## config.mk

```make
export PLATFORM = ihp-sg13g2
export DESIGN_NAME = stopwatch_ctrl
export DESIGN_NICKNAME = d
export VERILOG_FILES = /design/src/rtl/stopwatch_ctrl.sv
export SDC_FILE = /design/constraint.sdc
export NUM_CORES = 1
export LEC_CHECK = 0
export BUFFER_PORTS_ARGS = -buffer_cell sg13g2_buf_2
export CELL_PAD_IN_SITES_DETAIL_PLACEMENT = 0
export CELL_PAD_IN_SITES_GLOBAL_PLACEMENT = 2
export CORE_MARGIN = 20
export CORE_UTILIZATION = 36
export DETAILED_ROUTE_END_ITERATION = 6
export PLACE_DENSITY_LB_ADDON = 0.3
export SYNTH_ARGS = -nofsm -noshare
export SYNTH_HDL_FRONTEND = slang
export SYNTH_SLANG_ARGS = --single-unit
```

## constraint.sdc

```tcl
create_clock -name clk_i -period 2.39 [get_ports clk_i]
set_input_delay 0.1195 -clock clk_i [delete_from_list [all_inputs] [get_ports clk_i]]
set_output_delay 0.1195 -clock clk_i [all_outputs]
set_load 0.01 [all_outputs]
```

## src/rtl/stopwatch_ctrl.sv

```systemverilog
// Stopwatch controller: three debounced buttons drive an IDLE/RUN/STOP/OVF FSM
// that counts packed BCD hundredths (SS.cc) from a TICK_DIV-cycle prescaler.
//
// state | meaning
// IDLE  | cleared, digits 0000, waiting for start
// RUN   | prescaler counting, digits advance once per TICK_DIV cycles
// STOP  | paused, prescaler and digits frozen, start resumes
// OVF   | 99.99 reached and another tick arrived, only clear exits
module stopwatch_ctrl #(
  parameter int TICK_DIV        = 500000,
  parameter int DEBOUNCE_CYCLES = 65536
) (
  input  logic        clk_i,
  input  logic        rst_n_i,
  input  logic        btn_start_i,
  input  logic        btn_stop_i,
  input  logic        btn_clear_i,
  output logic [15:0] digits_o,
  output logic        running_o,
  output logic        overflow_o
);

  localparam int CW = $clog2(DEBOUNCE_CYCLES + 1);
  localparam int PW = $clog2(TICK_DIV);
  localparam logic [CW-1:0] DEB_LAST   = CW'(DEBOUNCE_CYCLES - 1);
  localparam logic [PW-1:0] PRESC_LAST = PW'(TICK_DIV - 1);

  localparam logic [1:0] S_IDLE = 2'd0;
  localparam logic [1:0] S_RUN  = 2'd1;
  localparam logic [1:0] S_STOP = 2'd2;
  localparam logic [1:0] S_OVF  = 2'd3;

  logic [2:0] btn_raw;
  logic [2:0] press;
  logic [1:0] vld_q;

  assign btn_raw = {btn_clear_i, btn_stop_i, btn_start_i};

  // vld_q[1] marks that the second synchronizer stage holds a real sample
  always_ff @(posedge clk_i or negedge rst_n_i) begin
    if (!rst_n_i) vld_q <= 2'b00;
    else          vld_q <= {vld_q[0], 1'b1};
  end

  for (genvar b = 0; b < 3; b++) begin : g_btn
    logic          s1_q, s2_q, deb_q, deb_d1_q, armed_q, press_q;
    logic [CW-1:0] cnt_q;

    // A button is armed only after it has been seen low, so one held through reset never fires
    always_ff @(posedge clk_i or negedge rst_n_i) begin
      if (!rst_n_i) begin
        s1_q     <= 1'b0;
        s2_q     <= 1'b0;
        deb_q    <= 1'b0;
        deb_d1_q <= 1'b0;
        armed_q  <= 1'b0;
        press_q  <= 1'b0;
        cnt_q    <= '0;
      end else begin
        s1_q <= btn_raw[b];
        s2_q <= s1_q;
        if (s2_q != deb_q) begin
          if (cnt_q == DEB_LAST) begin
            deb_q <= s2_q;
            cnt_q <= '0;
          end else begin
            cnt_q <= cnt_q + 1'b1;
          end
        end else begin
          cnt_q <= '0;
        end
        deb_d1_q <= deb_q;
        if (vld_q[1] && !s2_q) armed_q <= 1'b1;
        press_q <= armed_q & deb_q & ~deb_d1_q;
      end
    end

    assign press[b] = press_q;
  end

  logic          ev_start, ev_stop, ev_clear;
  logic [1:0]    state_q, state_d;
  logic [PW-1:0] presc_q, presc_d;
  logic [15:0]   digits_q, digits_d;
  logic          running_q, overflow_q;

  assign ev_start = press[0];
  assign ev_stop  = press[1];
  assign ev_clear = press[2];

  function automatic logic [15:0] bcd_inc(input logic [15:0] v);
    logic [15:0] r;
    logic        carry;
    r     = v;
    carry = 1'b1;
    for (int i = 0; i < 4; i++) begin
      if (carry) begin
        if (r[i*4 +: 4] == 4'd9) begin
          r[i*4 +: 4] = 4'd0;
        end else begin
          r[i*4 +: 4] = r[i*4 +: 4] + 4'd1;
          carry       = 1'b0;
        end
      end
    end
    return r;
  endfunction

  // Only the highest-priority event (clear > stop > start) is acted on
  always_comb begin
    state_d  = state_q;
    presc_d  = presc_q;
    digits_d = digits_q;
    case (state_q)
      S_IDLE: if (ev_start && !ev_stop && !ev_clear) state_d = S_RUN;
      S_RUN: begin
        if (ev_clear) begin
          state_d = S_IDLE;
        end else if (ev_stop) begin
          state_d = S_STOP;
        end else if (presc_q == PRESC_LAST) begin
          presc_d = '0;
          if (digits_q == 16'h9999) state_d = S_OVF;
          else                      digits_d = bcd_inc(digits_q);
        end else begin
          presc_d = presc_q + 1'b1;
        end
      end
      S_STOP: begin
        if (ev_clear)                 state_d = S_IDLE;
        else if (ev_start && !ev_stop) state_d = S_RUN;
      end
      S_OVF: if (ev_clear) state_d = S_IDLE;
    endcase
    if (state_d == S_IDLE) begin
      presc_d  = '0;
      digits_d = '0;
    end
  end

  always_ff @(posedge clk_i or negedge rst_n_i) begin
    if (!rst_n_i) begin
      state_q    <= S_IDLE;
      presc_q    <= '0;
      digits_q   <= '0;
      running_q  <= 1'b0;
      overflow_q <= 1'b0;
    end else begin
      state_q    <= state_d;
      presc_q    <= presc_d;
      digits_q   <= digits_d;
      running_q  <= (state_d == S_RUN);
      overflow_q <= (state_d == S_OVF);
    end
  end

  assign digits_o   = digits_q;
  assign running_o  = running_q;
  assign overflow_o = overflow_q;

endmodule

```

# --- Yosys cells after proc, flatten, opt, wreduce, memory -nomap -nowiden ---
# Index checks and enable logic that the tools add are counted.
op_classes:
  addsub: 8
  n_reduce_logical: 25
  muxes: 53
  bitwise: 9
  n_eq_ne: 20
op_table:
  columns: ["op", "count"]
  rows:
  - ["$mux 17", 6]
  - ["$mux 16", 6]
  - ["$mux 19", 5]
  - ["$add 17x1->17 const B", 3]
  - ["$eq 17x16->1 const B", 3]
  - ["$mux 4", 7]
  - ["$mux 1", 20]
  - ["$add 19x1->19 const B", 1]
  - ["$eq 19x19->1 const B", 1]
  - ["$reduce_and 6->1", 3]
  - ["$add 4x1->4 const B", 4]
  - ["$eq 16x16->1 const B", 1]
  - ["$eq 4x4->1 const B", 4]
  - ["$mux 2", 8]
  - ["$reduce_bool 2->1", 5]
  - ["$pmux 2 s4", 1]
  - ["$and 1x1->1", 6]
  - ["$eq 2x2->1 const B", 3]
  - ["$ne 2x1->1 const B", 3]
  - ["$reduce_and 2->1", 3]
  - ["$logic_and 1x1->1", 5]
  - ["$logic_not 1->1", 5]
  - ["$reduce_and 5->1", 1]
  - ["$eq 2x1->1 const B", 2]
  - ["4 further kinds", 9]
totals:
  in_bits: 5
  elab_cells: 145
  register_bits: 110

# --- Longest topological paths before layout ---
# Gate-level depths: netlist (run 1).
logic_depth:
  ltp_word: 26
  depth_mapped: 8

# --- Least setup slack after synthesis (run 1) ---
# No wires, ideal clock.
synth_path:
  kind: "reg2reg"
  startpoint: "register presc_q[0]"
  endpoint: "register digits_q[8] (netlist: digits_o[8])"
  path_stages_with_launch: 9
  path_buffers: 3
  arrival_time_ns: 1.081
  synth_period_minus_slack_ns: 1.202
  setup_slack_ns: 1.188
  path_cell_list: "dfrbpq_1 -> buf_8 -> and4_1 -> and2_2 -> nand4_1 -> buf_4 -> buf_8 -> nor3_1 -> mux2_1"
synth_between:
  elab_chain_cells: 8
synth_rtl:
  columns: ["item", "line", "text"]
  rows:
  - ["from (decl)", "83", "logic [PW-1:0] presc_q, presc_d;"]
  - ["from (signal assigned)", "150", "presc_q <= presc_d;"]
  - ["$eq 19x19->1 (*)", "121", "end else if (presc_q == PRESC_LAST) begin"]
  - ["$mux 2", "121", null]
  - ["$mux 2", "119", "end else if (ev_stop) begin"]
  - ["$mux 2", "117", "if (ev_clear) begin"]
  - ["$pmux 2 s4", "114", "case (state_q)"]
  - ["$logic_not 2->1", "135", "if (state_d == S_IDLE) begin"]
  - ["$ne 2x1->1 (no line) / $reduce_bool 2->1 (equally long branches)", null, null]
  - ["$reduce_and 6->1 (no line)", null, null]
  - ["to (signal assigned)", "151", "digits_q <= digits_d;"]
  - ["to (decl)", "84", "logic [15:0] digits_q, digits_d;"]
# Mark *: on every way between the ends. The rest lies on a longest branch, timed or not.
# A chain may end at the register's enable or synchronous reset.

# --- Final worst setup path (run 1) ---
layout_path:
  startpoint: "register presc_q[16]"
  endpoint: "register digits_q[10] (netlist: digits_o[10])"
# The elaborated chain is that of the path after synthesis.

==> results of run 1 <==
[final cells by class]
cell class / count / area, µm² / area share
clock buffers: 17 / 749.3 / 0.07029
clock inverters: 2 / 10.89 / 0.001021
inverters: 21 / 114.3 / 0.01072
multi-input cells: 367 / 3888 / 0.3647
flip-flops and latches: 110 / 5389 / 0.5054
tie cells: 1 / 7.258 / 0.0006807
repair buffers: 60 / 502.6 / 0.04714
[stage by stage]
stage / cell area [µm²] / util / hold WS [ps] / setup WS (ps)
6_report: 10660 / 0.4091 / 79.16 / 713.1
4_1_cts: 10660 / 0.4091 / 63.74 / 721.5
2_1_floorplan: 9736 / - / 151.7 / 1188
3_3_place_gp: 9852 / 0.3780 / 184.0 / 797.4
3_5_place_dp: 9852 / 0.3780 / 185.0 / 699.5
5_1_grt: 10660 / 0.4091 / 65.79 / 595.1
[worst max path at each step]
stage | startpoint | end | slack (ps) | cells past startpoint
3_3_place_gp | presc_q[16] | digits_o[8] | 800 | 6
5_1_grt | presc_q[8] | digits_o[10] | 600 | 6
6_report | presc_q[16] | digits_o[10] | 710 | 6
2_1_floorplan | presc_q[0] | digits_o[8] | 1190 | 8
3_5_place_dp | presc_q[1] | digits_o[10] | 700 | 6
4_1_cts | presc_q[1] | digits_o[10] | 720 | 6
[synthesized netlist by cell type, types with 2 or more instances]
master,count,area [µm²]
and3_1,3,38.10
nor2b_2,6,76.20
nor4_1,3,32.66
and2_2,2,21.77
or3_1,2,25.40
a21oi_1,17,154.2
xnor2_1,23,333.8
nor2_2,3,32.66
nand3_1,23,208.7
and4_1,2,29.03
buf_2,3,27.22
buf_4,3,43.55
o21ai_1,12,108.9
mux2_1,11,199.6
buf_1,11,79.83
nand4_1,30,326.6
nand2b_1,8,72.58
nor3_1,11,99.79
inv_1,21,114.3
buf_8,6,141.5
nor2_1,87,631.4
xor2_1,44,638.7
nor3_2,6,97.98
nor4_2,4,87.09
nand3b_1,6,76.20
or2_1,3,27.22
a21o_1,6,76.20
and2_1,13,117.9
nand2_1,31,225.0
or4_1,7,101.6
dfrbpq_1,110,5389
[logic make-up (layout without fill, tap and decap cells)]
logic type / Yosys count / after routing
AOI/OAI and AO/OA: 37 / 37
xor gates and xnor gates: 67 / 67
buffers and inverters: 45 / 100
DFF: 110 / 110
muxes: 11 / 11
other: 1 / 1
and+or+nand+nor: 252 / 252
[repair_timing]
| action | in CTS | in global routing |
|---|---|---|
| setup endpoints to repair | 0 | 0 |
| hold buffers | 3 | 0 |
| gates resized for setup | 0 | 0 |
| hold endpoints to repair | 3 | 0 |
[where the power goes]
part	switching, µW	total, µW	internal, µW
combinational	38.1	56.5	18.3
clock	504	1510	1000
sequential	9.77	2510	2500
total	552	4070	3520
[per-layer routing]
metal / up-vias / track usage
Metal1: 1951 / -
Metal2: 1650 / 0.1146
Metal3: 13 / 0.07477
Metal4: 2 / 0
Metal5: - / 0
[registers in the layout (all words and copies together) (netlist names)]
name and count:
g_btn.cnt_q 51, presc_q 19, digits_o 16, g_btn.armed_q 3
g_btn.deb_d1_q 3, g_btn.deb_q 3, g_btn.s1_q 3, g_btn.s2_q 3
state_q 2, vld_q 2, ev_clear 1, ev_start 1
ev_stop 1, overflow_o 1, running_o 1
[worst max-delay path, cell delays in order (launching register included)]
cell and delay (ps):
dfrbpq_1 220, nand2_1 120, nor4_2 180, nand4_1 450
buf_1 260, nor3_2 120, mux2_1 190
==> flow_summary_export.csv, run 1 <==
group,metric,value,unit
run_status,status,"complete, but fails checks",
run_status,violations,"fanout limit",
finish,layout_commonest_cell,"dfrbpq_1",
synthesis,ys_types,37,
placed_design,dpl.hpwl,10.12,mm
routing,avgRoutedWirePerCell,23.84,µm
sta,drv_fanout,1,
cts,cts_buffers,17,
setup_path,cp-start-kind,"register",
cts,clkSinkCount,110,
die,start_util,0.3736,
routing,highest_layer,"Metal5",
synthesis,synth-compound-area-share,0.03783,
routing,metal2Wirelength,7.576,mm
setup_path,critical_path_peak_fanout,8,
die,fp.dieH,204.5,µm
power_and_ir_drop,ir_worst_vdd,4.834,mV
die,rows,42,
routing,wirelength,13.78,mm
cts,cts_buffer_depth,2,
setup_path,r2r_setup_slack,710,ps
grt,antenna_found_initial,0,
synthesis,synthSimpleGateAreaFrac,0.2411,
sta,finClkSkew,4.776,ps
synthesis,muxShareOfSynthArea,0.02050,
sta,setup_total_negative_slack,0,ps
finish,final_cell_mix,"dfrbpq_1 (110), nor2_1 (87), xor2_1 (44)",
finish,area_delta_synth_final,9.504,%
routing,detail-route-antenna-nets,0,
synthesis,yosysSeqAreaShare,0.5535,
placed_design,place_congestion,0.4737,
routing,wl_metal4,86,µm
die,core-area,0.02606,mm²
sta,max_freq,596.4,MHz
placed_design,port_buffers,22,
grt,grt_pass1_wl,22.94,mm
routing,drcViolationCount,0,
setup_path,timing.rr.start,"presc_q[16]",
power_and_ir_drop,p_leak,1.013,µW
sta,finalSetupViolations,0,
routing,first_pass_iters,4,
setup_path,crit_type,"reg2reg",
cts,htreeDepth,4,
die,num_tap_cells,0,
setup_path,r2r_end,"digits_o[10]",
cts,cts_root_buf,"buf_8",
synthesis,synth_ff_type,"dfrbpq_1",
power_and_ir_drop,power_density,382.1,mW/mm²
sta,maxSlewViolCount,0,
cts,cts.reportedPaths.clkPinSlew,30,ps
synthesis,syn_nets,528,
setup_path,crit_arrival,1850,ps
synthesis,synth_comb_area_leader,"simple AND/OR/NAND/NOR gates",
sta,layout_min_cycle_time,1677,ps
cts,cts_tree,"done",
synthesis,synth_area,0.009736,mm²
synthesis,yosysWarnings,1,
die,die_w,204.5,µm
sta,final.period_utilization,0.7016,
grt,grt_pass1_vias,3745,
synthesis,syn_inst,523,
synthesis,synth_xor_area_frac,0.09989,
cts,clkLatencyLatePin,300,ps
synthesis,synth-seq-cells,110,
die,die_area,0.04180,mm²
sta,slew_headroom,0.7958,
sta,tightest_slew,512.1,ps
finish,filler_cell_count,1583,
cts,cts_setup_buffers,0,
setup_path,crit_required,2570,ps
die,io_pins,23,
routing,viasPerCell,6.256,
grt,grt_overflow_total,0,
routing,vias,3616,
sta,hold_violations,0,
sta,rsz0062_at_grt,"false",
setup_path,worstRegToRegCells,6,
finish,diodes,0,
placed_design,dp.cells,556,
synthesis,avgSynthCellArea,18.62,µm²
worst_hold_path,min_path_type,"in2async",
flow_run,maxCapViolations,0,
finish,finalNonFillerCells,578,
setup_path,critPathCaptureType,"register",
routing,wl_metal3,6.113,mm
grt,track_usage,0.04626,
finish,final_net_count,583,
routing,drt_iter0_drc,151,
grt,grt_max_degree,17,
finish,drive_gt1_frac,0.1073,
power_and_ir_drop,power,4073,µW
Power figures use the tool's default switching activity.
==> run 2: changes to the inputs <==
Clock period 2.39 ns to 1.55 ns, I/O delays scaled along.
==> run 2 against run 1 <==
Net effect: the run still ends with fanout limit unresolved; final cell count grew 1.2%; final area up 0.61%; fmax up 23%; flip-flop and latch count did not move; total power is 54% higher; sequential power grew 54%; non-clock buffer count is 7 higher.
==> flow_summary_export.csv, run 2 (synthesized netlist as in run 1, its figures left out) <==
group,metric,value,unit
setup_path,critical-path-top-delay-family,"simple AND/OR/NAND/NOR gates",
grt,track_usage,0.04603,
sta,max_freq,734.2,MHz
cts,cts_tree,"done",
finish,post-route-cell-area,0.01073,mm²
die,io_pins,23,
sta,hold_violations,0,
grt,grt_overflow_total,0,
die,start_util,0.3736,
die,fp.dieH,204.5,µm
setup_path,crit_buf_inv,2,
die,die_w,204.5,µm
finish,finalNonFillerCells,585,
finish,largest_register_ffs,51,
sta,drv_fanout,1,
routing,first_pass_iters,4,
sta,setup_total_negative_slack,0,ps
routing,viasPerCell,6.130,
cts,cts_buffers,17,
grt,grt_pass1_wl,22.84,mm
placed_design,dp.cells,563,
routing,drt_iter0_drc,105,
run_status,violations,"fanout limit",
finish,regMostFlops,"g_btn.cnt_q",
cts,htreeDepth,4,
cts,cts_buffer_depth,2,
setup_path,worst_path_largest_cell_delay,210,ps
cts,ctsHoldBuffers,3,
power_and_ir_drop,p_leak,1.011,µW
finish,layout_commonest_cell,"dfrbpq_1",
setup_path,crit_required,1730,ps
power_and_ir_drop,power_density,586.2,mW/mm²
finish,final_net_count,590,
sta,finClkSkew,5.060,ps
flow_run,maxCapViolations,0,
sta,rsz0062_at_grt,"false",
placed_design,port_buffers,22,
die,rows,42,
die,core-area,0.02606,mm²
setup_path,critPathSlowestCell,"dfrbpq_1",
setup_path,crit_chain,"nand2_1, nor4_2, nand4_1, buf_4, buf_1, nor3_2, mux2_1",
setup_path,crit_type,"reg2reg",
placed_design,dpl.hpwl,10.14,mm
grt,antenna_found_initial,0,
sta,slew_headroom,0.8721,
routing,wl_metal3,6.184,mm
cts,post_cts_resized,0,
placed_design,placed_area,0.009918,mm²
routing,vias,3586,
die,num_tap_cells,0,
grt,grt_max_degree,17,
routing,highest_layer,"Metal4",
routing,metal2Wirelength,7.524,mm
finish,drive_gt1_frac,0.1145,
setup_path,critPathCaptureType,"register",
worst_hold_path,min_path_type,"reg2reg",
finish,final_util,0.4116,
placed_design,place_congestion,0.4725,
finish,area_delta_synth_final,10.17,%
sta,finalSetupViolations,0,
die,die_area,0.04180,mm²
sta,final.period_utilization,0.8788,
setup_path,critical_path_peak_fanout,7,
cts,cts_root_buf,"buf_8",
routing,detail-route-antenna-nets,0,
routing,drcViolationCount,0,
finish,diodes,0,
finish,filler_cell_count,1584,
sta,tightest_slew,320.8,ps
sta,layout_min_cycle_time,1362,ps
setup_path,crit_arrival,1540,ps
routing,wl_metal4,89,µm
routing,wirelength,13.80,mm
cts,clkSinkCount,110,
setup_path,cp-start-kind,"register",
finish,final_cell_mix,"dfrbpq_1 (110), nor2_1 (87), xor2_1 (44)",
cts,cts.reportedPaths.clkPinSlew,30,ps
run_status,status,"complete, but fails checks",
grt,grt_pass1_vias,3750,
cts,clkLatencyLatePin,300,ps
power_and_ir_drop,ir_worst_vdd,10.07,mV
sta,maxSlewViolCount,0,
routing,avgRoutedWirePerCell,23.59,µm
cts,cts_setup_buffers,0,
run 2: final timing paths:
kind / startpoint / to / slack, ps / cells after the start
max: presc_q[16] / digits_o[10] / 190 / 7
min: vld_q[0] / vld_q[1] / 190 / 0
max reg2reg: presc_q[16] / digits_o[10] / 190 / 7
min reg2reg: vld_q[0] / vld_q[1] / 190 / 0
max in group asynchronous: rst_n_i / g_btn[2].s2_q / 1010 / 3
min in group asynchronous: rst_n_i / presc_q[3] / 200 / 2
run 2: layout make-up:
| type | count | area [µm²] | area share |
|---|---|---|---|
| Clock buffer | 17 | 749.3 | 0.06986 |
| Clock inverter | 2 | 10.89 | 0.001015 |
| Inverter | 21 | 114.3 | 0.01066 |
| Multi-Input combinational cell | 367 | 3888 | 0.3625 |
| Sequential cell | 110 | 5389 | 0.5024 |
| Tie cell | 1 | 7.258 | 0.0006766 |
| Timing Repair Buffer | 67 | 567.9 | 0.05294 |
run 2: power by group:
group | internal (µW) | total (µW) | switching [µW]
sequential | 3850 | 3870 | 15.6
clock | 1550 | 2330 | 782
combinational | 29.3 | 87.9 | 58.6
total | 5430 | 6290 | 856
run 2: worst register-to-register path, stage by stage, from the launching register on:
cell	delay (ps)
dfrbpq_1	210
nand2_1	120
nor4_2	180
nand4_1	150
buf_4	120
buf_1	150
nor3_2	130
mux2_1	180
run 2: routing by layer:
metal   global-route usage  up-vias
Metal5                   0        -
Metal4                   0        0
Metal3             0.07543       21
Metal2              0.1127     1597
Metal1                   -     1968
run 2: per-stage QoR:
step | setup WS, ps | hold WS (ps) | power, µW
2_1_floorplan | 347.7 | 109.7 | 3928
3_3_place_gp | 227.4 | 169.0 | 3988
3_5_place_dp | 195.8 | 169.9 | 3991
4_1_cts | 185.4 | 194.0 | 6351
5_1_grt | 60.17 | 175.0 | 6457
6_report | 187.9 | 192.5 | 6288
==> run 3: changes to the inputs <==
Settings changed: CORE_ASPECT_RATIO set to 2.
==> run 3 against run 2 <==
Net effect: the flow still finishes with violations (fanout limit); final area grew 0.80%; flip-flop and latch count stayed put; sequential power is essentially flat; utilization grew 0.052 points; critical path depth unchanged; clock skew is 8.3 ps higher; clock power hardly changed; worst hold slack got worse by 180 ps; first-iteration DRC count is 45% higher; count of clock-buffer cells in the layout did not move; critical path type unchanged; worst setup slack worse by 28 ps; combinational power down 2%.
==> flow_summary_export.csv, run 3 (synthesized netlist as in run 1, its figures left out) <==
group,metric,value,unit
grt,grt_pass1_vias,3773,
sta,slew_headroom,0.8556,
sta,drv_fanout,1,
placed_design,port_buffers,22,
sta,hold_ws,17.05,ps
power_and_ir_drop,ir_worst_vdd,10.06,mV
finish,drive_gt1_frac,0.1089,
sta,setup_total_negative_slack,0,ps
die,io_pins,23,
routing,drt_iter0_drc,152,
setup_path,crit_required,1730,ps
routing,detail-route-antenna-nets,0,
finish,final_net_count,602,
routing,drcViolationCount,0,
setup_path,worst_path_largest_cell_delay,230,ps
routing,metal2Wirelength,9.368,mm
placed_design,dp.cells,575,
die,num_tap_cells,0,
finish,regMostFlops,"g_btn.cnt_q",
finish,diodes,0,
routing,wl_metal4,77,µm
finish,largest_register_ffs,51,
sta,finClkSkew,13.41,ps
routing,wl_metal3,5.325,mm
die,fp.dieH,272.6,µm
placed_design,dpl.hpwl,11.17,mm
sta,finalSetupViolations,0,
run_status,violations,"fanout limit",
routing,wirelength,14.77,mm
cts,cts_root_buf,"buf_8",
power_and_ir_drop,power_density,582.9,mW/mm²
setup_path,crit_chain,"nand2b_1, nor4_2, nand4_1, buf_4, buf_1, nor3_2, mux2_1",
die,rows,60,
routing,viasPerCell,6.199,
finish,filler_cell_count,1606,
finish,area_delta_synth_final,11.05,%
finish,finalNonFillerCells,597,
grt,grt_overflow_total,0,
grt,grt_max_degree,17,
routing,vias,3701,
grt,grt_pass1_wl,24.04,mm
setup_path,critPathCaptureType,"register",
setup_path,crit_buf_inv,2,
setup_path,critical_path_peak_fanout,8,
cts,cts.reportedPaths.clkPinSlew,30,ps
setup_path,critical-path-top-delay-family,"simple AND/OR/NAND/NOR gates",
sta,layout_min_cycle_time,1390,ps
run_status,status,"complete, but fails checks",
sta,tightest_slew,362.0,ps
cts,cts_tree,"done",
die,core-area,0.02624,mm²
setup_path,crit_type,"reg2reg",
grt,track_usage,0.05000,
flow_run,maxCapViolations,0,
placed_design,place_congestion,0.4677,
sta,max_freq,719.4,MHz
sta,rsz0062_at_grt,"false",
routing,avgRoutedWirePerCell,24.74,µm
power_and_ir_drop,p_leak,1.012,µW
cts,cts_buffer_depth,2,
sta,hold_violations,0,
cts,clkLatencyLatePin,300,ps
sta,final.period_utilization,0.8968,
die,start_util,0.3711,
setup_path,critPathSlowestCell,"dfrbpq_1",
die,die_area,0.04260,mm²
worst_hold_path,min_path_type,"in2async",
finish,final_cell_mix,"dfrbpq_1 (110), nor2_1 (87), buf_1 (52)",
cts,cts_buffers,17,
setup_path,cp-start-kind,"register",
cts,htreeDepth,4,
die,die_w,156.3,µm
setup_path,crit_arrival,1570,ps
cts,clkSinkCount,110,
routing,first_pass_iters,4,
grt,antenna_found_initial,0,
sta,maxSlewViolCount,0,
finish,layout_commonest_cell,"dfrbpq_1",
-- run 3: changes by cell type in the layout (fill, tap and decap cells not counted), sizes merged --
cell / change
buf: +12
-- run 3: cell type report --
cell class | instances | area [µm²] | area share
inverters | 21 | 114.3 | 0.01057
multi-input cells | 367 | 3892 | 0.3600
clock buffers | 17 | 749.3 | 0.06931
repair buffers | 79 | 649.6 | 0.06008
tie cells | 1 | 7.258 | 0.0006713
flip-flops and latches | 110 | 5389 | 0.4984
clock inverters | 2 | 10.89 | 0.001007
-- run 3: what timing repair did --
| item | CTS | global route |
|---|---|---|
| hold buffers | 3 | 0 |
| gates resized for setup | 0 | 1 |
| endpoints found under the setup margin | 0 | 3 |
| hold endpoints to repair | 3 | 0 |
| setup buffers | 0 | 0 |
-- run 3: final timing paths --
check | from | end | slack, ps | cells after the start
hold / removal | rst_n_i | g_btn[0].cnt_q[12] | 20 | 1
max in group asynchronous | rst_n_i | g_btn[2].cnt_q[4] | 980 | 3
setup / recovery | presc_q[8] | digits_o[10] | 160 | 7
setup reg to reg | presc_q[8] | digits_o[10] | 160 | 7
min in group clk_i | g_btn[1].s1_q | g_btn[1].s2_q | 190 | 0
hold reg to reg | g_btn[1].s1_q | g_btn[1].s2_q | 190 | 0
-- run 3: metrics by stage --
stage / worst slack (ps) / power, µW / util / instance area (µm²)
after floorplan: 347.7 / 3928 / - / 9736
after global placement: 205.2 / 3986 / 0.3811 / 9999
after detailed placement: 161.6 / 3988 / 0.3811 / 9999
after CTS: 150.5 / 6355 / 0.4120 / 10810
after global routing: 1.342 / 6467 / 0.4121 / 10810
final: 160.0 / 6302 / 0.4121 / 10810
-- run 3: metal layers --
layer,share of wire,GRT usage
Metal4,0.0052,0
Metal3,0.36,0.06277
Metal5,0,0
Metal2,0.63,0.1470
-- run 3: power by group --
part	internal (µW)	switching [µW]
clock	1550	798
sequential	3850	15.5
combinational	28.9	57.4
